The PDK used here is IHP SG13G2 with a modified .lib file: the timing, capacitance and power values were changed, while the .lef, .gds and wire RC files are unchanged. All results below are for the modified .lib, and differ from what the original PDK gives.

--- src/rtl/lsu_seq.sv ---
// Load/store sequencer: turns one scalar core request into one or two word-aligned
// memory transactions and returns byte-selected, extended load data.
module lsu_seq #(
    parameter bit          ALLOW_MISALIGNED = 1'b1,
    parameter int unsigned TIMEOUT          = 255
) (
    input  logic        clk,
    input  logic        rst_n,
    input  logic        reqValid,
    output logic        reqReady,
    input  logic        reqWrite,
    input  logic [1:0]  reqSize,
    input  logic        reqUnsigned,
    input  logic [31:0] reqAddr,
    input  logic [31:0] reqWdata,
    output logic        memReq,
    output logic [31:0] memAddr,
    output logic        memWe,
    output logic [3:0]  memWstrb,
    output logic [31:0] memWdata,
    input  logic        memGnt,
    input  logic        memRvalid,
    input  logic [31:0] memRdata,
    output logic        respValid,
    output logic        respErr,
    output logic [31:0] respData,
    output logic        busy
);

    localparam int unsigned AW = 32;
    localparam int unsigned DW = 32;
    localparam int unsigned CW = 8;

    typedef enum logic [2:0] {IDLE, REQ0, WAIT0, REQ1, WAIT1, RESP} state_t;

    state_t          state, state_n;
    logic [CW-1:0]   cnt, cnt_n;
    logic            l_write, l_uns;
    logic [1:0]      l_size;
    logic [AW-1:0]   l_addr;
    logic [DW-1:0]   l_wdata;
    logic [DW-1:0]   lo, lo_n;

    logic            accept_c;
    logic            tmo_c;
    logic            s_write;
    logic [1:0]      s_size;
    logic [AW-1:0]   s_addr;
    logic [DW-1:0]   s_wdata;
    logic [1:0]      off_c;
    logic [2:0]      nbytes_c;
    logic [7:0]      mask_c;
    logic            split_c;
    logic [7:0]      lane_strb_c;
    logic [2*DW-1:0] lane_data_c;
    logic [AW-1:0]   addr0_c, addr1_c;
    logic [2*DW-1:0] merge_c;
    logic [DW-1:0]   raw_c, ext_c;

    logic            mem_req_n, second_n, err_n;
    logic [AW-1:0]   addr_n;
    logic [3:0]      strb_n;
    logic [DW-1:0]   wdata_n, data_n;

    assign accept_c = (state == IDLE) && reqReady && reqValid;
    assign tmo_c    = (cnt == CW'(TIMEOUT - 1));

    // Request fields come straight from the port while idle, from the latch afterwards
    assign s_write = (state == IDLE) ? reqWrite : l_write;
    assign s_size  = (state == IDLE) ? reqSize  : l_size;
    assign s_addr  = (state == IDLE) ? reqAddr  : l_addr;
    assign s_wdata = (state == IDLE) ? reqWdata : l_wdata;
    assign off_c   = s_addr[1:0];

    always_comb begin
        nbytes_c = 3'd4;
        mask_c   = 8'h0F;
        unique case (s_size)
            2'b00: begin nbytes_c = 3'd1; mask_c = 8'h01; end
            2'b01: begin nbytes_c = 3'd2; mask_c = 8'h03; end
            default: begin nbytes_c = 3'd4; mask_c = 8'h0F; end
        endcase
    end

    assign split_c     = ({2'b00, off_c} + {1'b0, nbytes_c}) > 4'd4;
    assign lane_strb_c = mask_c << off_c;
    assign lane_data_c = {32'd0, s_wdata} << {off_c, 3'b000};
    assign addr0_c     = {s_addr[AW-1:2], 2'b00};
    assign addr1_c     = addr0_c + 32'd4;

    // Load merge: low word is held in lo, high word arrives on the port in WAIT1
    assign merge_c = (state == WAIT1) ? {memRdata, lo} : {32'd0, memRdata};
    assign raw_c   = DW'(merge_c >> {off_c, 3'b000});

    always_comb begin
        ext_c = raw_c;
        unique case (s_size)
            2'b00:   ext_c = l_uns ? {24'd0, raw_c[7:0]}  : {{24{raw_c[7]}}, raw_c[7:0]};
            2'b01:   ext_c = l_uns ? {16'd0, raw_c[15:0]} : {{16{raw_c[15]}}, raw_c[15:0]};
            default: ext_c = raw_c;
        endcase
    end

    // Next state plus next values of every registered output
    always_comb begin
        state_n = state;
        lo_n    = lo;
        err_n   = 1'b0;
        data_n  = '0;
        unique case (state)
            IDLE: begin
                if (accept_c) begin
                    if (split_c && !ALLOW_MISALIGNED) begin
                        state_n = RESP;
                        err_n   = 1'b1;
                    end else begin
                        state_n = REQ0;
                    end
                end
            end
            REQ0, REQ1: begin
                if (memGnt) begin
                    state_n = (state == REQ0) ? WAIT0 : WAIT1;
                end else if (tmo_c) begin
                    state_n = RESP;
                    err_n   = 1'b1;
                end
            end
            WAIT0: begin
                if (memRvalid) begin
                    lo_n = memRdata;
                    if (split_c) begin
                        state_n = REQ1;
                    end else begin
                        state_n = RESP;
                        data_n  = s_write ? '0 : ext_c;
                    end
                end else if (tmo_c) begin
                    state_n = RESP;
                    err_n   = 1'b1;
                end
            end
            WAIT1: begin
                if (memRvalid) begin
                    state_n = RESP;
                    data_n  = s_write ? '0 : ext_c;
                end else if (tmo_c) begin
                    state_n = RESP;
                    err_n   = 1'b1;
                end
            end
            RESP:    state_n = IDLE;
            default: state_n = IDLE;
        endcase

        if (state_n != state) begin
            cnt_n = '0;
        end else if (state inside {REQ0, WAIT0, REQ1, WAIT1}) begin
            cnt_n = cnt + CW'(1);
        end else begin
            cnt_n = '0;
        end

        mem_req_n = (state_n == REQ0) || (state_n == REQ1);
        second_n  = (state_n == REQ1);
        addr_n    = '0;
        strb_n    = '0;
        wdata_n   = '0;
        if (mem_req_n) begin
            addr_n  = second_n ? addr1_c : addr0_c;
            strb_n  = second_n ? lane_strb_c[7:4] : lane_strb_c[3:0];
            if (s_write) begin
                wdata_n = second_n ? lane_data_c[63:32] : lane_data_c[31:0];
            end
        end
    end

    always_ff @(posedge clk or negedge rst_n) begin
        if (!rst_n) begin
            state     <= IDLE;
            cnt       <= '0;
            l_write   <= 1'b0;
            l_uns     <= 1'b0;
            l_size    <= '0;
            l_addr    <= '0;
            l_wdata   <= '0;
            lo        <= '0;
            reqReady  <= 1'b0;
            memReq    <= 1'b0;
            memAddr   <= '0;
            memWe     <= 1'b0;
            memWstrb  <= '0;
            memWdata  <= '0;
            respValid <= 1'b0;
            respErr   <= 1'b0;
            respData  <= '0;
            busy      <= 1'b0;
        end else begin
            state <= state_n;
            cnt   <= cnt_n;
            lo    <= lo_n;
            if (accept_c) begin
                l_write <= reqWrite;
                l_uns   <= reqUnsigned;
                l_size  <= reqSize;
                l_addr  <= reqAddr;
                l_wdata <= reqWdata;
            end
            reqReady  <= (state_n == IDLE);
            memReq    <= mem_req_n;
            memAddr   <= addr_n;
            memWe     <= mem_req_n && s_write;
            memWstrb  <= strb_n;
            memWdata  <= wdata_n;
            respValid <= (state_n == RESP);
            respErr   <= err_n;
            respData  <= data_n;
            busy      <= (state_n != IDLE);
        end
    end

endmodule

--- config.mk ---
export PLATFORM = ihp-sg13g2
export DESIGN_NAME = lsu_seq
export DESIGN_NICKNAME = d
export VERILOG_FILES = /design/src/rtl/lsu_seq.sv
export SDC_FILE = /design/constraint.sdc
export NUM_CORES = 1
export LEC_CHECK = 0
export ABC_AREA = 1
export BUFFER_PORTS_ARGS = -buffer_cell sg13g2_buf_2
export CAP_MARGIN = 20
export CELL_PAD_IN_SITES_DETAIL_PLACEMENT = 2
export CELL_PAD_IN_SITES_GLOBAL_PLACEMENT = 2
export CORE_UTILIZATION = 25
export CTS_CLUSTER_SIZE = 6
export DETAILED_ROUTE_END_ITERATION = 7
export GPL_ROUTABILITY_DRIVEN = 0
export LIB_FILES = /design/modified/sg13g2_stdcell_typ_1p20V_25C.lib
export PLACE_DENSITY_LB_ADDON = 0.2
export SYNTH_ARGS = -nofsm -noshare
export SYNTH_HDL_FRONTEND = slang
export SYNTH_SLANG_ARGS = --single-unit
--- constraint.sdc ---
create_clock -name clk -period 5.9 [get_ports clk]
set_clock_uncertainty 0.2 [all_clocks]
set_input_delay 0.295 -clock clk [delete_from_list [all_inputs] [get_ports clk]]
set_output_delay 0.295 -clock clk [all_outputs]
set_load 0.005 [all_outputs]
--- ihp-sg13g2_excerpts/config.mk ---
# Excerpt of ihp-sg13g2/config.mk
# The design's config.mk overrides what is set with ?=.
export DONT_USE_CELLS += \
sg13g2_lgcp_1 \
sg13g2_sighold \
sg13g2_slgcp_1 \
sg13g2_dfrbp_2
export IO_PLACER_V ?= Metal2
export IO_PLACER_H ?= Metal3
export CORE_MARGIN ?= 17.5
export PLACE_DENSITY ?= 0.65
export MIN_ROUTING_LAYER    ?= Metal2
export MAX_ROUTING_LAYER    ?= Metal5
--- ihp-sg13g2_excerpts/tech.lef ---
# Excerpt of ihp-sg13g2/lef/sg13g2_tech.lef
LAYER Metal2
  TYPE ROUTING ;
  DIRECTION VERTICAL ;
  PITCH 0.48 ;
  WIDTH 0.20 ;
END Metal2
LAYER Metal3
  TYPE ROUTING ;
  DIRECTION HORIZONTAL ;
  PITCH 0.42 ;
  WIDTH 0.20 ;
END Metal3
LAYER Metal4
  TYPE ROUTING ;
  DIRECTION VERTICAL ;
  PITCH 0.48 ;
  WIDTH 0.20 ;
END Metal4
LAYER Metal5
  TYPE ROUTING ;
  DIRECTION HORIZONTAL ;
  PITCH 0.42 ;
  WIDTH 0.20 ;
END Metal5
# Excerpt of ihp-sg13g2/lef/sg13g2_stdcell.lef
SITE CoreSite
  CLASS CORE ;
  SIZE 0.48 BY 3.78 ;
END CoreSite
--- ihp-sg13g2_excerpts/setRC.tcl ---
# Excerpt of ihp-sg13g2/setRC.tcl
# Resistance in kohm and capacitance in pF, per um of wire. Final timing uses extracted values instead.
set_layer_rc -layer Metal2 -resistance 2.53519E-03 -capacitance 1.69121E-04
set_layer_rc -layer Metal3 -resistance 1.54329E-03 -capacitance 1.82832E-04
set_layer_rc -layer Metal4 -resistance 6.31424E-04 -capacitance 1.66454E-04
set_layer_rc -layer Metal5 -resistance 6.84051E-04 -capacitance 8.57431E-05
set_wire_rc -signal -resistance 2.07259E-03 -capacitance 1.73072E-04
set_wire_rc -clock -resistance 2.48603E-03 -capacitance 1.44812E-04
--- ihp-sg13g2_excerpts/modified/cells.lib ---
/* modified .lib: these are not the original PDK's values */
/* An excerpt, not the whole library; the values are the modified ones that the flow read. Cells:
   for some kinds of gate, the type with the most total area after synthesis (run 1). It also covers
   part of the worst setup path after synthesis (run 1). Delay tables are given for some arcs of
   that path, cut to the rows and columns near its slews and loads. Further tables are examples,
   with their first few index points only. Everything else is left out. */
/* /design/modified/sg13g2_stdcell_typ_1p20V_25C.lib (modified) */
library (sg13g2_stdcell_typ_1p20V_25C) {
  delay_model : table_lookup;
  capacitive_load_unit (1,pf);
  leakage_power_unit : "1pW";
  time_unit : "1ns";
  voltage_unit : "1V";
  nom_voltage : 1.2;
  power_lut_template (POWER_7x7ds1) {
    variable_1 : input_transition_time;
    variable_2 : total_output_net_capacitance;
  }
  lu_table_template (TIMING_DELAY_7x7ds1) {
    variable_1 : input_net_transition;
    variable_2 : total_output_net_capacitance;
  }
  power_lut_template (passive_POWER_7x1ds1) {
    variable_1 : input_transition_time;
  }
  cell (sg13g2_a21oi_1) {
    area : 9.072;
    cell_leakage_power : 167.136;
    pin (Y) {
      direction : "output";
      function : "!((A1*A2)+B1)";
      timing () {
        related_pin : "A1";
        timing_sense : negative_unate;
        timing_type : combinational;
        cell_rise (TIMING_DELAY_7x7ds1) {
          index_1 ("0.0186, 0.0966");
          index_2 ("0.001, 0.0234, 0.039");
          values ( \
            "0.0652052, 0.248397, 0.373543", \
            "0.10098, 0.293515, 0.41925" \
          );
        }
      }
      internal_power () {
        related_pin : "B1";
        rise_power (POWER_7x7ds1) {
          index_1 ("0.0186, 0.0966");
          index_2 ("0.001, 0.0234, 0.039");
          values ( \
            "0.00282212, 0.00338519, 0.00333325", \
            "0.00274732, 0.00307201, 0.00313245" \
          );
        }
      }
    }
    pin (A1) {
      direction : "input";
      capacitance : 0.00418935;
    }
    pin (A2) {
      direction : "input";
      capacitance : 0.00423879;
    }
    pin (B1) {
      direction : "input";
      capacitance : 0.00400082;
    }
  }
  cell (sg13g2_and2_1) {
    area : 9.072;
    cell_leakage_power : 181.645;
    pin (X) {
      direction : "output";
      function : "(A*B)";
      timing () {
        related_pin : "A";
        timing_sense : positive_unate;
        timing_type : combinational;
        cell_rise (TIMING_DELAY_7x7ds1) {
          index_1 ("0.0186, 0.0966, 0.174");
          index_2 ("0.001, 0.0234");
          values ( \
            "0.0662975, 0.135082", \
            "0.0984872, 0.168245", \
            "0.119611, 0.190195" \
          );
        }
      }
    }
    pin (A) {
      direction : "input";
      capacitance : 0.00256799;
    }
    pin (B) {
      direction : "input";
      capacitance : 0.00256148;
    }
  }
  cell (sg13g2_buf_1) {
    area : 7.2576;
    cell_leakage_power : 140.103;
    pin (X) {
      direction : "output";
      function : "A";
    }
    pin (A) {
      direction : "input";
      capacitance : 0.00321401;
    }
  }
  cell (sg13g2_buf_8) {
    area : 23.5872;
    pin (X) {
      direction : "output";
      function : "A";
      timing () {
        related_pin : "A";
        timing_sense : positive_unate;
        timing_type : combinational;
        cell_rise (TIMING_DELAY_7x7ds1) {
          index_1 ("0.0186, 0.0966, 0.174");
          index_2 ("0.001, 0.1872, 0.312");
          values ( \
            "0.0664858, 0.153166, 0.205368", \
            "0.111477, 0.199557, 0.251581", \
            "0.140748, 0.231165, 0.283077" \
          );
        }
      }
    }
    pin (A) {
      direction : "input";
      capacitance : 0.0121634;
    }
  }
  cell (sg13g2_dfrbpq_1) {
    area : 48.9888;
    cell_leakage_power : 1031.24;
    pin (Q) {
      direction : "output";
      function : "IQ";
      timing () {
        related_pin : "CLK";
        timing_sense : non_unate;
        timing_type : rising_edge;
        cell_fall (TIMING_DELAY_7x7ds1) {
          index_1 ("0.0186, 0.0966");
          index_2 ("0.001, 0.0234, 0.039");
          values ( \
            "0.249942, 0.338771, 0.394844", \
            "0.310868, 0.399902, 0.456197" \
          );
        }
      }
    }
    pin (CLK) {
      direction : "input";
      capacitance : 0.00360058;
      internal_power () {
        rise_power (passive_POWER_7x1ds1) {
          index_1 ("0.0186, 0.0966, 0.174");
          values ( \
            "0.0146922, 0.0141785, 0.0142136" \
          );
        }
      }
    }
    pin (D) {
      direction : "input";
      capacitance : 0.00184551;
    }
    pin (RESET_B) {
      direction : "input";
      capacitance : 0.00661266;
    }
    ff (IQ,IQN) {
      clear : "RESET_B'";
      clocked_on : "CLK";
      next_state : "D";
    }
  }
  cell (sg13g2_inv_1) {
    area : 5.4432;
    cell_leakage_power : 101.435;
    pin (Y) {
      direction : "output";
      function : "!(A)";
      timing () {
        related_pin : "A";
        timing_sense : negative_unate;
        timing_type : combinational;
        cell_rise (TIMING_DELAY_7x7ds1) {
          index_1 ("0.0186, 0.0966, 0.174");
          index_2 ("0.001, 0.0234");
          values ( \
            "0.0287906, 0.118856", \
            "0.0557668, 0.178331", \
            "0.069243, 0.225442" \
          );
        }
      }
    }
    pin (A) {
      direction : "input";
      capacitance : 0.00324022;
    }
  }
  cell (sg13g2_mux2_1) {
    area : 18.144;
    cell_leakage_power : 364.582;
    pin (X) {
      direction : "output";
      function : "(!S*A0)+(S*A1)";
      timing () {
        related_pin : "A0";
        timing_sense : positive_unate;
        timing_type : combinational;
        cell_rise (TIMING_DELAY_7x7ds1) {
          index_1 ("0.0186, 0.0966, 0.174");
          index_2 ("0.001, 0.0234, 0.039");
          values ( \
            "0.0824283, 0.156109, 0.202423", \
            "0.119481, 0.193509, 0.239924", \
            "0.144695, 0.219655, 0.266219" \
          );
        }
      }
    }
    pin (A0) {
      direction : "input";
      capacitance : 0.00342008;
    }
    pin (A1) {
      direction : "input";
      capacitance : 0.00354807;
    }
    pin (S) {
      direction : "input";
      capacitance : 0.00621188;
    }
  }
  cell (sg13g2_nand2b_1) {
    area : 9.072;
    cell_leakage_power : 151.769;
    pin (Y) {
      direction : "output";
      function : "!(!A_N*B)";
    }
    pin (A_N) {
      direction : "input";
      capacitance : 0.00302694;
    }
    pin (B) {
      direction : "input";
      capacitance : 0.00408425;
    }
  }
  cell (sg13g2_nand3_1) {
    area : 9.072;
    pin (Y) {
      direction : "output";
      function : "!(A*B*C)";
      timing () {
        related_pin : "A";
        timing_sense : negative_unate;
        timing_type : combinational;
        cell_fall (TIMING_DELAY_7x7ds1) {
          index_1 ("0.0966, 0.174, 0.3294, 0.6408");
          index_2 ("0.001, 0.0234");
          values ( \
            "0.0937178, 0.293059", \
            "0.115605, 0.340644", \
            "0.145997, 0.420129", \
            "0.190145, 0.54228" \
          );
        }
      }
    }
    pin (A) {
      direction : "input";
      capacitance : 0.00388769;
    }
    pin (B) {
      direction : "input";
      capacitance : 0.00406281;
    }
    pin (C) {
      direction : "input";
      capacitance : 0.00402188;
    }
  }
  cell (sg13g2_nor2_1) {
    area : 7.2576;
    cell_leakage_power : 124.385;
    pin (Y) {
      direction : "output";
      function : "!(A+B)";
      internal_power () {
        related_pin : "B";
        rise_power (POWER_7x7ds1) {
          index_1 ("0.0186, 0.0966");
          index_2 ("0.001, 0.0234, 0.039");
          values ( \
            "0.0019538, 0.00231924, 0.00232143", \
            "0.00188083, 0.00209769, 0.00212875" \
          );
        }
      }
    }
    pin (A) {
      direction : "input";
      capacitance : 0.00331434;
    }
    pin (B) {
      direction : "input";
      capacitance : 0.00318178;
    }
  }
  cell (sg13g2_nor3_2) {
    area : 16.3296;
    pin (Y) {
      direction : "output";
      function : "!(A+B+C)";
      timing () {
        related_pin : "C";
        timing_sense : negative_unate;
        timing_type : combinational;
        cell_rise (TIMING_DELAY_7x7ds1) {
          index_1 ("0.0966, 0.174, 0.3294");
          index_2 ("0.001, 0.0468");
          values ( \
            "0.0764801, 0.311123", \
            "0.0921702, 0.344793", \
            "0.113727, 0.410089" \
          );
        }
      }
    }
    pin (A) {
      direction : "input";
      capacitance : 0.00627806;
    }
    pin (B) {
      direction : "input";
      capacitance : 0.00626946;
    }
    pin (C) {
      direction : "input";
      capacitance : 0.00607332;
    }
  }
  cell (sg13g2_o21ai_1) {
    area : 9.072;
    cell_leakage_power : 134.238;
    pin (Y) {
      direction : "output";
      function : "!((A1+A2)*B1)";
      timing () {
        related_pin : "A1";
        timing_sense : negative_unate;
        timing_type : combinational;
        cell_rise (TIMING_DELAY_7x7ds1) {
          index_1 ("0.0186, 0.0966");
          index_2 ("0.001, 0.0234");
          values ( \
            "0.0775361, 0.259407", \
            "0.110604, 0.296997" \
          );
        }
      }
    }
    pin (A1) {
      direction : "input";
      capacitance : 0.00482132;
    }
    pin (A2) {
      direction : "input";
      capacitance : 0.00477706;
    }
    pin (B1) {
      direction : "input";
      capacitance : 0.00458977;
    }
  }
  cell (sg13g2_or2_1) {
    area : 9.072;
    cell_leakage_power : 151.661;
    pin (X) {
      direction : "output";
      function : "(A+B)";
      timing () {
        related_pin : "A";
        timing_sense : positive_unate;
        timing_type : combinational;
        cell_rise (TIMING_DELAY_7x7ds1) {
          index_1 ("0.0186, 0.0966");
          index_2 ("0.001, 0.0234");
          values ( \
            "0.082859, 0.179841", \
            "0.13749, 0.235241" \
          );
        }
      }
    }
    pin (A) {
      direction : "input";
      capacitance : 0.0029625;
    }
    pin (B) {
      direction : "input";
      capacitance : 0.00275654;
    }
  }
  cell (sg13g2_tielo) {
    area : 7.2576;
    cell_leakage_power : 108.754;
    pin (L_LO) {
      direction : "output";
      function : "0";
    }
  }
  cell (sg13g2_xnor2_1) {
    area : 14.5152;
    cell_leakage_power : 241.511;
    pin (Y) {
      direction : "output";
      function : "!(A^B)";
      timing () {
        related_pin : "A";
        timing_sense : non_unate;
        timing_type : combinational;
        cell_rise (TIMING_DELAY_7x7ds1) {
          index_1 ("0.0186, 0.0966, 0.174");
          index_2 ("0.001, 0.0234, 0.039");
          values ( \
            "0.0533082, 0.182687, 0.27082", \
            "0.080299, 0.214211, 0.302701", \
            "0.0970663, 0.24144, 0.330694" \
          );
        }
      }
    }
    pin (A) {
      direction : "input";
      capacitance : 0.00742076;
    }
    pin (B) {
      direction : "input";
      capacitance : 0.00671657;
    }
  }
}
# results with the modified .lib
### Word-level counts from Yosys, hierarchy flattened

Cells that the tools add are included.

| operators by class | value |
|---|---|
| $add $sub $neg | 3 |
| $lt $le $gt $ge | 1 |
| equal/unequal tests | 10 |
| shift-type cells | 3 |
| muxes and demuxes | 36 |
| reduce and logical (&&, ||, !) cells | 12 |

Operators by type and width:

| operator | count |
|---|---|
| 32-bit two-way mux | 13 |
| 32-bit one-hot mux with 2 select lines | 2 |
| 64-bit two-way mux | 1 |
| 32-bit by 5-bit left shift with 64-bit output | 1 |
| 64-bit by 5-bit right shift with 32-bit output | 1 |
| 32-bit by 3-bit adder with 32-bit output, second input constant | 1 |
| 3-bit two-way mux | 7 |
| 8-bit two-way mux | 2 |
| 3-bit one-hot mux with 4 select lines | 1 |
| 3-bit by 2-bit equality test with 1-bit output, second input constant | 3 |
| 8-bit by 1-bit adder with 8-bit output, second input constant | 1 |
| 8-bit equality test, second input constant | 1 |
| 4-bit two-way mux | 2 |
| 4-bit one-hot mux with 2 select lines | 1 |
| 8-bit by 2-bit left shift with 8-bit output | 1 |
| 3-bit by 1-bit equality test with 1-bit output, second input constant | 2 |
| 3-bit equality test, second input constant | 2 |
| 3-bit zero test | 2 |
| 3-bit one-hot mux with 2 select lines | 1 |
| 2-bit by 3-bit adder with 4-bit output | 1 |
| 4-bit by 3-bit > comparator with 1-bit output, second input constant | 1 |
| 1-bit two-way mux | 4 |
| 4-bit nonzero test | 1 |
| 2-bit OR reduction | 2 |
| other kinds (9) | 11 |

| storage, ports and cells | value |
|---|---|
| register bits | 217 |
| input bits | 105 |
| output and inout bits | 106 |
| word-level logic and storage cells | 83 |

### Depth between registers and ports, before layout

Gate-level depths: netlist (run 1).

| logic depth | value |
|---|---|
| word-level depth | 13 |
| gate-level depth with buffers | 20 |
| depth with buffers taken out | 20 |

### Least setup slack after synthesis (run 1)

OpenSTA, ideal clock, no wires.

| timing | value |
|---|---|
| path type | reg2reg |
| start | reg state[2] |
| end | reg memAddr[31] |
| setup time | 0.218 ns |
| arrival | 2.733 ns |
| required time | 5.482 ns |
| slack | 2.749 ns |
| stages on the path, launching flop included | 19 |
| path buffers | 2 |
| clock period less this slack | 3.151 ns |
| cells stage by stage | dfrbpq_1 nor3_2 buf_4 nor2_1 nor2_2 buf_8 nand2_2 nor2b_1 nor3_1 nor2b_1 nor2_2 nor2b_2 nor4_2 nand3_1 nor4_2 nand3_1 nor3_2 nor2b_1 nor3_1 |

| on the way | value |
|---|---|
| word-level cells in the longest chain between the ends | 12 |
| elaborated cells between the ends (all ways) | 29 |
| those cells by class | 2 x add/sub; 1 x order compare; 7 x eq/ne; 13 x mux; 6 x reduce/logical |

RTL lines:

| item | RTL line | source |
|---|---|---|
| from (decl) | 36 | `state_t state, state_n;` |
| from (signal assigned) | 199 | `state <= state_n;` |
| 3-bit zero test | n/a |  |
| 2-bit two-way mux | 70 | `assign s_size = (state == IDLE) ? reqSize : l_size;` |
| 2-bit by 1-bit equality test with 1-bit output or 2-bit zero test (tied branches) | 78 | `unique case (s_size)` |
| 3-bit one-hot mux with 2 select lines | 78 |  |
| 2-bit by 3-bit adder with 4-bit output | 85 | `assign split_c = ({2'b00, off_c} + {1'b0, nbytes_c}) > 4'd4;` |
| 4-bit by 3-bit > comparator with 1-bit output | 85 |  |
| 3-bit two-way mux | 132 | `if (split_c) begin` |
| 3-bit two-way mux | 130 | `if (memRvalid) begin` |
| 3-bit one-hot mux with 4 select lines | 110 | `unique case (state)` |
| 3-bit by 2-bit equality test with 1-bit output or 3-bit by 1-bit equality test with 1-bit output (tied branches) | 164, 165 |  |
| 32-bit two-way mux or 1-bit logical OR (tied branches) | 170, 164 |  |
| 32-bit two-way mux * | 169 | `if (mem_req_n) begin` |
| named net addr_n[31] | 61 | `logic [AW-1:0] addr_n;` |
| to (signal assigned) | 211 | `memAddr <= addr_n;` |
| to (decl) | 17 | `output logic [31:0] memAddr,` |

The timed path passes the listed nets; every way through them passes the cells marked *.
A chain may end at the register's enable or synchronous reset.

### Worst setup path after layout (run 1)

Same ends and word-level chain as after synthesis.

### The excerpt's cells in the synthesized netlist (run 1)

Cells by type:

| library cell | count | area (um2) |
|---|---|---|
| dfrbpq_1 | 215 | 10,532.6 |
| nor2_1 | 270 | 1,959.6 |
| a21oi_1 | 161 | 1,460.6 |
| mux2_1 | 71 | 1,288.2 |
| o21ai_1 | 87 | 789.3 |
| inv_1 | 138 | 751.2 |
| buf_1 | 76 | 551.6 |
| nand2b_1 | 51 | 462.7 |
| and2_1 | 7 | 63.5 |
| nand3_1 | 5 | 45.4 |
| nor3_2 | 2 | 32.7 |
| buf_8 | 1 | 23.6 |
| xnor2_1 | 1 | 14.5 |
| or2_1 | 1 | 9.1 |
| tielo | 1 | 7.3 |
| types not in the excerpt (16) | 235 | 2,203.3 |
| all cells | 1,322 | 20,194.9 |

### Slew, load and delay along the worst setup path after synthesis (run 1)

OpenSTA, ideal clock, no wires.

| launch | value |
|---|---|
| path type | reg2reg |
| launch clock arrival | 0.0000 ns |

Arc by arc:

| library cell | arc | transitions | input slew (ns) | fanout | output load (pF) | arc delay (ns) |
|---|---|---|---|---|---|---|
| dfrbpq_1 | CLK -> Q | rise -> fall | 0.0000 | 6 | 0.0340 | 0.3623 |
| nor3_2 | A -> Y | fall -> rise | 0.1785 | 1 | 0.0055 | 0.1444 |
| buf_4 | A -> X | rise -> rise | 0.0954 | 8 | 0.0259 | 0.1578 |
| nor2_1 | B -> Y | rise -> fall | 0.0541 | 1 | 0.0064 | 0.0514 |
| nor2_2 | A -> Y | fall -> rise | 0.0428 | 1 | 0.0124 | 0.0898 |
| buf_8 | A -> X | rise -> rise | 0.0806 | 8 | 0.0325 | 0.1171 |
| nand2_2 | A -> Y | rise -> fall | 0.0384 | 10 | 0.0322 | 0.1421 |
| nor2b_1 | B_N -> Y | fall -> fall | 0.1493 | 3 | 0.0092 | 0.1397 |
| nor3_1 | C -> Y | fall -> rise | 0.0548 | 1 | 0.0033 | 0.0958 |
| nor2b_1 | A -> Y | rise -> fall | 0.0944 | 1 | 0.0064 | 0.0668 |
| nor2_2 | A -> Y | fall -> rise | 0.0455 | 1 | 0.0064 | 0.0704 |
| nor2b_2 | A -> Y | rise -> fall | 0.0535 | 3 | 0.0121 | 0.0497 |
| nor4_2 | D -> Y | fall -> rise | 0.0443 | 4 | 0.0144 | 0.1672 |
| nand3_1 | A -> Y | rise -> fall | 0.2119 | 4 | 0.0152 | 0.2734 |
| nor4_2 | D -> Y | fall -> rise | 0.2332 | 4 | 0.0138 | 0.2177 |
| nand3_1 | A -> Y | rise -> fall | 0.2181 | 5 | 0.0170 | 0.2953 |
| nor3_2 | C -> Y | fall -> rise | 0.2531 | 2 | 0.0066 | 0.1365 |
| nor2b_1 | A -> Y | rise -> fall | 0.1218 | 1 | 0.0033 | 0.0610 |
| nor3_1 | B -> Y | fall -> rise | 0.0408 | 1 | 0.0018 | 0.0945 |

| at the end point | value |
|---|---|
| arrival | 2.7329 ns |
| required time | 5.4815 ns |
| slack | 2.7486 ns |

# results with the modified .lib
==> results of run 1 <==
cells by family after synthesis:
| family | Yosys count | synth area share [%] |
|---|---|---|
| and+or+nand+nor | 526 | 21.09 |
| AOI/OAI and AO/OA | 288 | 13.44 |
| buffers and inverters | 220 | 6.828 |
| DFF | 215 | 52.15 |
| muxes | 71 | 6.379 |
| xor gates and xnor gates | 1 | 0.07188 |
| other | 1 | 0.03594 |
routing by layer:
| metal | global-route usage, % | wire, um |
|---|---|---|
| Metal2 | 17.83 | 30570 |
| Metal3 | 12.81 | 27650 |
| Metal4 | 0 | 269 |
| Metal5 | 0 | 0 |
power by group:
group,internal (uW),switching (uW)
clock network,1450,663
registers,3590,171
logic,1290,2240
total,6330,3080
layout make-up:
class / instances / area [um^2] / area share [%]
repair buffers: 442 / 4404 / 16.79
multi-input cells: 886 / 8277 / 31.57
flip-flops and latches: 215 / 10530 / 40.17
clock buffers: 50 / 2232 / 8.511
tie cells: 2 / 14.52 / 0.05536
inverters: 139 / 762.0 / 2.906
registers in the layout, indices dropped and copies added, names as in the netlist:
register,flops
memAddr,30
l_size,2
busy,1
lo,32
respErr,1
memReq,1
state,3
memWdata,32
reqReady,1
memWstrb,4
l_uns,1
respData,32
memWe,1
l_addr,32
cnt,8
l_write,1
l_wdata,32
respValid,1
worst max-delay path: cells and delay by family, from the launching register on:
family	cells	cell delay (ns)
AND/OR/NAND/NOR	9	2.12
flip-flops	1	0.41
buffers and inverters	5	1.12
AO/OA/AOI/OAI	1	0.23
cell usage in the layout, fill, tap and decap left out:
cell / n
a21o_1: 1
a21oi_1: 161
a221oi_1: 8
a22oi_1: 31
and2_1: 7
and3_1: 4
buf_1: 143
buf_16: 49
buf_2: 210
dfrbpq_1: 215
dlygate4sd3_1: 90
inv_1: 138
inv_4: 1
mux2_1: 71
nand2_1: 58
nand2_2: 2
nand2b_1: 51
nand3_1: 5
nand4_1: 4
nor2_1: 270
nor2_2: 4
nor2b_1: 43
nor2b_2: 1
nor3_1: 69
nor3_2: 2
nor4_1: 3
nor4_2: 2
o21ai_1: 87
or2_1: 1
tielo: 2
xnor2_1: 1
worst max path at each step:
stage	slack, ns	cells past startpoint	startpoint	to
global route	1.08	18	state[2]$_DFF_PN0_	memWdata[18]$_DFF_PN0_
floorplan	2.75	18	state[2]$_DFF_PN0_	memAddr[31]$_DFF_PN0_
detailed placement	1.50	18	state[2]$_DFF_PN0_	memWdata[18]$_DFF_PN0_
global placement	1.73	15	state[2]$_DFF_PN0_	memAddr[31]$_DFF_PN0_
CTS	1.50	18	state[2]$_DFF_PN0_	memWdata[18]$_DFF_PN0_
finish	1.60	15	state[2]$_DFF_PN0_	memAddr[31]$_DFF_PN0_
per-stage QoR:
stage               std cells  hold WS, ns  area [um^2]
finish                   1734      0.04567        26220
global route             1734      0.03263        26220
CTS                      1734     0.007574        26220
detailed placement       1594       0.2543        22520
global placement         1594       0.2523        22520
floorplan                1323       0.2338        20200
==> flow_metrics.env, run 1 <==
export IMPL_grt_pass1_vias=11700
export IMPL_min_to="lo[5]$_DFFE_PN0P_"
export IMPL_cts_hold_buf=90
export IMPL_hold_path_startpoint="memRdata[5]"
export IMPL_fin_tns_setup_ns=0
export IMPL_final_core_util_pct=33.05
export IMPL_yosysWarnings=1
export IMPL_synthTopCellsByCount="nor2_1 (270), dfrbpq_1 (215), a21oi_1 (161), inv_1 (138), o21ai_1 (87)"
export IMPL_critPathMaxFanout=8
export IMPL_cts_tree="done"
export IMPL_antenna_found_initial=0
export IMPL_die_x_um=319.2
export IMPL_hold_depth=3
export IMPL_core_area_mm2=0.07935
export IMPL_endpoint_kind="flop"
export IMPL_drc=0
export IMPL_io_buffer_count=208
export IMPL_postCtsSetupBuffers=0
export IMPL_ys_types=31
export IMPL_rr_worst_depth=15
export IMPL_synth_top_cell_by_area="dfrbpq_1"
export IMPL_synth_area_leaders="dfrbpq_1 (52%), nor2_1 (9.7%), a21oi_1 (7.2%)"
export IMPL_critPathSlowestCell="dfrbpq_1"
export IMPL_critPathMaxStageDelay_ns=0.41
export IMPL_cts_inserted_buffers=45
export IMPL_path_common_cell="buf_1"
export IMPL_synth_seq_cells=215
export IMPL_worst_r2r_endpoint="memAddr[31]$_DFF_PN0_"
export IMPL_antenna_left=0
export IMPL_hpwl_mm=47.05
export IMPL_rrSetupSlack_ns=1.60
export IMPL_gr_usage_all_layers_pct=7.554
export IMPL_rows=74
export IMPL_setup_viol=0
export IMPL_place_ws_ns=1.500
export IMPL_ir_worst_vdd_uv=7389
export IMPL_hold_class="input pin to flop"
export IMPL_worstMarginPinSlew_ns=0.9311
export IMPL_rsz0062_at_grt="false"
export IMPL_fp_dieArea_mm2=0.1019
export IMPL_grt_overflow=0
export IMPL_area_delta_synth_final_pct=29.84
export IMPL_fillCellCount=5519
export IMPL_clock_latency_ns=0.37
export IMPL_io_pins=211
export IMPL_synth_top_area_share_pct=52.15
export IMPL_static_leakage_power_uw=6.327
export IMPL_slew_headroom_pct=62.87
export IMPL_power_density_mw_per_mm2=359.1
export IMPL_path_cells="nor3_2, buf_1, buf_1, buf_1, buf_1, a21oi_1, inv_1, nand3_1, nor4_1, nand3_1, nor4_2, nand3_1, nor3_2, nor2b_1, nor3_1"
export IMPL_grt_pass1_wl_mm=88.48
export IMPL_critPathArrivalTime_ns=4.25
export IMPL_ctsResizeCount=0
export IMPL_wl_per_cell_um=33.73
export IMPL_crit_type="flop to flop"
export IMPL_vias=10210
export IMPL_syn_inst=1322
export IMPL_yosysSeqAreaShare_pct=52.15
export IMPL_path_clk_slew_ns=0.03
export IMPL_synthFlopType="dfrbpq_1"
export IMPL_drt_wl_total_mm=58.49
export IMPL_cap_violations=0
export IMPL_finalCritPeriodShare_pct=72.85
export IMPL_fmax_mhz=232.7
export IMPL_required_ns=5.85
export IMPL_slew_viol_final=0
export IMPL_startpoint_type="flop"
export IMPL_clock_root_buffer="buf_16"
export IMPL_reg2reg_from="state[2]$_DFF_PN0_"
export IMPL_fin_ws_ns=1.602
export IMPL_outcome="complete, no violations"
export IMPL_syn_area_mm2=0.02020
export IMPL_h_tree_depth=3
export IMPL_min_period_ns=4.298
export IMPL_first_pass_iters=4
export IMPL_diodes=0
export IMPL_syn_area_per_cell_um2=15.28
export IMPL_avgViaCountPerCell=5.888
export IMPL_tap_cells=0
export IMPL_grt_start_max_net_pins=9
export IMPL_hold_violations=0
export IMPL_start_util_pct=25.45
export IMPL_yosys_cell_count_top_type="nor2_1"
export IMPL_clock_path_buffers=3
export IMPL_cts_num_sinks=215
export IMPL_fanout_violations=0
export IMPL_nets=1836
export IMPL_drive_gt1_share_pct=15.63
export IMPL_drt_iter0_markers=382
export IMPL_die_h_um=319.2
export IMPL_total_power_uw=9416
(Power assumes the default switching activity.)
==> inputs of run 2 (changes only) <==
--- a/config.mk
+++ b/config.mk
@@ -5,7 +5,7 @@
 export SDC_FILE = /design/constraint.sdc
 export NUM_CORES = 1
 export LEC_CHECK = 0
-export ABC_AREA = 1
+export ABC_AREA = 0
 export BUFFER_PORTS_ARGS = -buffer_cell sg13g2_buf_2
 export CAP_MARGIN = 20
 export CELL_PAD_IN_SITES_DETAIL_PLACEMENT = 2
==> constraint.sdc (replaced) <==
create_clock -name clk -period 4.2 [get_ports clk]
set_clock_uncertainty 0.2 [all_clocks]
set_input_delay 0.21 -clock clk [delete_from_list [all_inputs] [get_ports clk]]
set_output_delay 0.21 -clock clk [all_outputs]
set_load 0.005 [all_outputs]
# results with the modified .lib
==> flow_metrics.env, run 2 <==
export IMPL_hold_class="input pin to asynchronous set/reset pin"
export IMPL_path_cells="or3_2, buf_1, buf_1, buf_1, nand4_1, a221oi_1, and2_1, nand4_1, xnor2_1, o21ai_1"
export IMPL_slew_headroom_pct=72.13
export IMPL_slew_viol_final=0
export IMPL_fin_ws_ns=0.6517
export IMPL_grt_start_max_net_pins=9
export IMPL_placed_cells=1373
export IMPL_core_area_mm2=0.08356
export IMPL_synth_comb_area_leader="multiplexers"
export IMPL_io_pins=211
export IMPL_io_buffer_count=208
export IMPL_tap_cells=0
export IMPL_startpoint_type="flop"
export IMPL_drt_iter0_markers=414
export IMPL_syn_area_per_cell_um2=19.15
export IMPL_wl_metal2_mm=31.71
export IMPL_nets=1624
export IMPL_first_pass_iters=4
export IMPL_vias=9762
export IMPL_synth_top_cell_by_area="dfrbpq_1"
export IMPL_yosys_cell_count_top_type="mux2_1"
export IMPL_die_h_um=326.2
export IMPL_place_ws_ns=0.6539
export IMPL_ys_types=37
export IMPL_stdcell_count=1522
export IMPL_syn_inst=1107
export IMPL_clock_root_buffer="buf_16"
export IMPL_fillCellCount=5623
export IMPL_share_comb_of_total_power_pct=34.8
export IMPL_syn_area_mm2=0.02119
export IMPL_drt_wl_total_mm=60.83
export IMPL_synth_compound_area_share_pct=9.470
export IMPL_clock_latency_ns=0.38
export IMPL_critPathArrivalTime_ns=3.50
export IMPL_fmax_mhz=281.8
export IMPL_finalCritPeriodShare_pct=84.48
export IMPL_rows=76
export IMPL_gr_usage_all_layers_pct=7.417
export IMPL_hpwl_mm=47.76
export IMPL_whs_ns=0.05113
export IMPL_cts_num_sinks=215
export IMPL_power_density_mw_per_mm2=472.2
export IMPL_grt_overflow=0
export IMPL_endpoint_kind="flop"
export IMPL_wl_per_cell_um=39.97
export IMPL_fp_dieArea_mm2=0.1064
export IMPL_drc=0
export IMPL_cap_violations=0
export IMPL_layout_cells_most_common_list="mux2_1 (218), dfrbpq_1 (215), buf_2 (212)"
export IMPL_path_common_cell="buf_1"
export IMPL_synth_simple_area_share_pct=13.46
export IMPL_synth_seq_cells=215
export IMPL_synthMuxAreaShare_pct=21.72
export IMPL_yosysSeqAreaShare_pct=49.70
export IMPL_static_leakage_power_uw=6.771
export IMPL_antenna_left=0
export IMPL_setup_viol=0
export IMPL_grt_pass1_vias=11240
export IMPL_synthFlopType="dfrbpq_1"
export IMPL_avgViaCountPerCell=6.414
export IMPL_total_power_uw=12850
export IMPL_antenna_found_initial=0
export IMPL_hold_violations=0
export IMPL_intPower_uw=9235
export IMPL_rsz0062_at_grt="false"
export IMPL_die_x_um=326.2
export IMPL_yosysWarnings=1
export IMPL_ir_worst_vdd_uv=8790
export IMPL_sw_frac_of_total_pct=28.05
export IMPL_outcome="complete, no violations"
export IMPL_crit_type="flop to flop"
export IMPL_required_ns=4.15
export IMPL_path_clk_slew_ns=0.03
export IMPL_crit_buf_inv=3
export IMPL_cts_inserted_buffers=45
export IMPL_grt_pass1_wl_mm=89.77
export IMPL_synth_top_area_share_pct=49.70
export IMPL_critPathSlowestCell="a221oi_1"
export IMPL_fanout_violations=0
export IMPL_wl_metal4_um=331
export IMPL_synth_area_leaders="dfrbpq_1 (50%), mux2_1 (19%), nand2_1 (3.6%)"
export IMPL_critPathMaxFanout=8
export IMPL_cts_tree="done"
export IMPL_ctsResizeCount=0
export IMPL_start_util_pct=25.36
export IMPL_power_frac_seq_pct=42.0
export IMPL_critPathMaxStageDelay_ns=0.47
export IMPL_drive_gt1_share_pct=17.94
export IMPL_wl_metal3_mm=28.79
export IMPL_diodes=0
export IMPL_final_common_cell="mux2_1"
export IMPL_synthTopCellsByCount="mux2_1 (218), dfrbpq_1 (215), nand2_1 (106), a21oi_1 (81), o21ai_1 (65)"
export IMPL_synthXorXnorAreaFrac_pct=1.370
export IMPL_p_clk_share_pct=23.2
export IMPL_clock_path_buffers=3
export IMPL_min_period_ns=3.548
export IMPL_worstMarginPinSlew_ns=0.6987
export IMPL_h_tree_depth=3
export IMPL_switchingPower_uw=3604
export IMPL_cpLargestDelayFamily="simple AND/OR/NAND/NOR gates"
export IMPL_fin_tns_setup_ns=0
export IMPL_area_delta_synth_final_pct=28.36
[run 2: changes by cell type in the layout (fill, tap and decap cells not counted), sizes merged, moves of 31 or more]
| cell | previous run | this run |
|---|---|---|
| nand3 | 5 | 53 |
| and2 | 7 | 38 |
| mux2 | 71 | 218 |
| inv | 139 | 22 |
| nand2 | 60 | 110 |
| nor2 | 274 | 30 |
| nor3 | 71 | 10 |
| a21oi | 161 | 84 |
| nand2b | 51 | 14 |
[run 2: cells by family (layout without fill, tap and decap cells)]
logic type             after synthesis  in the layout
flip-flops                         215            215
other                                1              2
buffers and inverters              108            522
XOR/XNOR                            20             20
AO/OA/AOI/OAI                      205            205
multiplexers                       235            235
AND/OR/NAND/NOR                    323            323
[run 2: final cells by class]
| cell class | count | area, um^2 | area share, % |
|---|---|---|---|
| Clock buffer | 50 | 2232 | 8.203 |
| Sequential cell | 215 | 10530 | 38.72 |
| Inverter | 22 | 125.2 | 0.4602 |
| Tie cell | 2 | 14.52 | 0.05335 |
| Multi-Input combinational cell | 783 | 9754 | 35.85 |
| Timing Repair Buffer | 450 | 4547 | 16.71 |
[run 2: per-layer routing]
layer	vias to the layer above	GRT usage, %	part of all wire, %
Metal4	0	0	0.54
Metal1	4971	-	-
Metal2	4732	17.58	52
Metal3	59	12.53	47
Metal5	-	0	0
[run 2: path summary, 6_finish.rpt]
check | cells after the start | from | slack [ns] | end
worst max-delay path | 10 | state[1]$_DFF_PN0_ | 0.65 | memAddr[29]$_DFF_PN0_
worst min register to register | 1 | lo[3]$_DFFE_PN0P_ | 0.28 | lo[3]$_DFFE_PN0P_
max in group asynchronous | 5 | rst_n | 2.45 | lo[26]$_DFFE_PN0P_
worst max register to register | 10 | state[1]$_DFF_PN0_ | 0.65 | memAddr[29]$_DFF_PN0_
worst min-delay path | 1 | rst_n | 0.05 | l_addr[19]$_DFFE_PN0P_
min in group clk | 4 | memRvalid | 0.17 | respErr$_DFF_PN0_
[run 2: power groups by stage]
stage	registers, uW	clock network [uW]	logic (uW)
global placement	5430	0	4390
CTS	5410	2990	4530
finish	5400	2980	4470
floorplan	5330	0	3300
global route	5470	3080	4870
detailed placement	5440	0	4430
[run 2: stage by stage]
step,cell area [um^2],utilization (%)
CTS,27210,32.56
global placement,23360,27.95
global route,27210,32.56
floorplan,21200,-
detailed placement,23360,27.95
finish,27210,32.56
[run 2: timing repair]
action / 4_1_cts / 5_1_grt
endpoints found under the hold margin: 110 / 0
hold buffers: 99 / 0
setup buffers: 0 / 0
==> inputs of run 3 (changes only) <==
==> constraint.sdc (replaced) <==
create_clock -name clk -period 3.1 [get_ports clk]
set_clock_uncertainty 0.2 [all_clocks]
set_input_delay 0.155 -clock clk [delete_from_list [all_inputs] [get_ports clk]]
set_output_delay 0.155 -clock clk [all_outputs]
set_load 0.005 [all_outputs]
# results with the modified .lib
==> flow_metrics.env, run 3 (synthesized netlist as in run 2, its figures left out) <==
export IMPL_outcome="complete, no violations"
export IMPL_tap_cells=0
export IMPL_crit_buf_inv=3
export IMPL_power_frac_seq_pct=41.3
export IMPL_layout_cells_most_common_list="buf_2 (242), mux2_1 (218), dfrbpq_1 (215)"
export IMPL_required_ns=3.02
export IMPL_cpLargestDelayFamily="compound AO/OA/AOI/OAI gates"
export IMPL_wl_metal2_mm=31.76
export IMPL_first_pass_iters=4
export IMPL_worstMarginPinSlew_ns=0.5680
export IMPL_critPathArrivalTime_ns=2.82
export IMPL_slew_viol_final=0
export IMPL_core_area_mm2=0.08356
export IMPL_p_clk_share_pct=22.7
export IMPL_grt_pass1_wl_mm=90.48
export IMPL_io_buffer_count=208
export IMPL_path_common_cell="buf_1"
export IMPL_drc=0
export IMPL_h_tree_depth=3
export IMPL_io_pins=211
export IMPL_hold_violations=0
export IMPL_setup_viol=0
export IMPL_rows=76
export IMPL_start_util_pct=25.36
export IMPL_hpwl_mm=48.77
export IMPL_gr_usage_all_layers_pct=7.491
export IMPL_fp_dieArea_mm2=0.1064
export IMPL_grt_pass1_vias=11450
export IMPL_die_h_um=326.2
export IMPL_drive_gt1_share_pct=20.18
export IMPL_min_period_ns=2.901
export IMPL_fmax_mhz=344.7
export IMPL_slew_headroom_pct=77.35
export IMPL_avgViaCountPerCell=6.337
export IMPL_clock_root_buffer="buf_16"
export IMPL_ir_worst_vdd_uv=19990
export IMPL_total_power_uw=17740
export IMPL_path_cells="and4_1, nand4_1, a221oi_1, a22oi_1, buf_2, buf_1, a21oi_2, buf_1, nand2_1, a21oi_1"
export IMPL_final_core_util_pct=33.24
export IMPL_rsz0062_at_grt="true"
export IMPL_switchingPower_uw=4972
export IMPL_sw_frac_of_total_pct=28.02
export IMPL_share_comb_of_total_power_pct=36.1
export IMPL_cts_num_sinks=215
export IMPL_critPathSlowestCell="dfrbpq_1"
export IMPL_antenna_found_initial=0
export IMPL_wl_metal4_um=707
export IMPL_static_leakage_power_uw=6.717
export IMPL_finalCritPeriodShare_pct=93.57
export IMPL_path_clk_slew_ns=0.03
export IMPL_critPathMaxFanout=5
export IMPL_clock_path_buffers=3
export IMPL_cts_tree="done"
export IMPL_wl_per_cell_um=39.20
export IMPL_diodes=0
export IMPL_wl_metal3_mm=29.12
export IMPL_area_delta_synth_final_pct=31.08
export IMPL_vias=9955
export IMPL_fanout_violations=0
export IMPL_cts_inserted_buffers=45
export IMPL_clock_latency_ns=0.38
export IMPL_drt_iter0_markers=382
export IMPL_startpoint_type="flop"
export IMPL_crit_type="flop to flop"
export IMPL_grt_overflow=0
export IMPL_endpoint_kind="flop"
export IMPL_final_common_cell="buf_2"
export IMPL_critPathMaxStageDelay_ns=0.38
export IMPL_drt_wl_total_mm=61.58
export IMPL_die_x_um=326.2
export IMPL_grt_start_max_net_pins=9
export IMPL_antenna_left=0
export IMPL_intPower_uw=12770
export IMPL_hold_class="input pin to flop"
export IMPL_power_density_mw_per_mm2=638.8
export IMPL_nets=1673
export IMPL_whs_ns=0.07833
export IMPL_cap_violations=0
-- run 3: power by group through the flow --
stage	Sequential [uW]	Clock, uW	Combinational [uW]
3_3_place_gp	7370	0	6250
4_1_cts	7330	4060	6420
3_5_place_dp	7380	0	6280
6_report	7320	4030	6400
5_1_grt	7410	4190	6980
2_1_floorplan	7220	0	4480
-- run 3: metrics by stage --
stage	instance area [um^2]	setup TNS, ns	cells	setup WS (ns)
4_1_cts	27680	0	1560	0.04262
3_5_place_dp	23790	-0.1126	1408	-0.07740
2_1_floorplan	21200	0	1108	0.4757
6_report	27780	0	1571	0.1993
3_3_place_gp	23790	0	1408	0.007287
5_1_grt	27780	-0.06930	1571	-0.03341
-- run 3: path summary, 6_finish.rpt --
kind	slack (ns)	end	start	cells past startpoint
setup / recovery	0.20	memWdata[0]$_DFF_PN0_	cnt[6]$_DFF_PN0_	10
hold / removal	0.08	respErr$_DFF_PN0_	memRvalid	4
setup reg to reg	0.20	memWdata[0]$_DFF_PN0_	cnt[6]$_DFF_PN0_	10
hold reg to reg	0.28	l_wdata[30]$_DFFE_PN0P_	l_wdata[30]$_DFFE_PN0P_	1
max in group asynchronous	1.60	memWdata[30]$_DFF_PN0_	rst_n	4
min in group asynchronous	0.26	l_addr[3]$_DFFE_PN0P_	rst_n	2
-- run 3: cell type report --
| type | count | area (um^2) |
|---|---|---|
| Clock buffer | 50 | 2232 |
| Fill cell | 5597 | 55780 |
| Inverter | 22 | 125.2 |
| Multi-Input combinational cell | 783 | 9760 |
| Sequential cell | 215 | 10530 |
| Tie cell | 2 | 14.52 |
| Timing Repair Buffer | 499 | 5117 |
-- run 3: tightest hold or removal path, cell delays in order --
cell and delay, ns:
buf_2 0.10, inv_1 0.11, nand2_1 0.08, a21oi_1 0.13
-- run 3: repair_timing --
action,in CTS,in global routing
setup buffers,2,11
resized for setup,1,7
endpoints found under the hold margin,119,0
endpoints found under the setup margin,4,47
hold buffers,100,0
pin swaps,1,8
-- run 3: layer usage --
layer,up-vias,part of all wire [%],track usage (%)
Metal3,70,47,12.62
Metal4,0,1.1,0.08372
Metal5,-,0,0
Metal2,4813,52,17.70
Metal1,5072,-,-
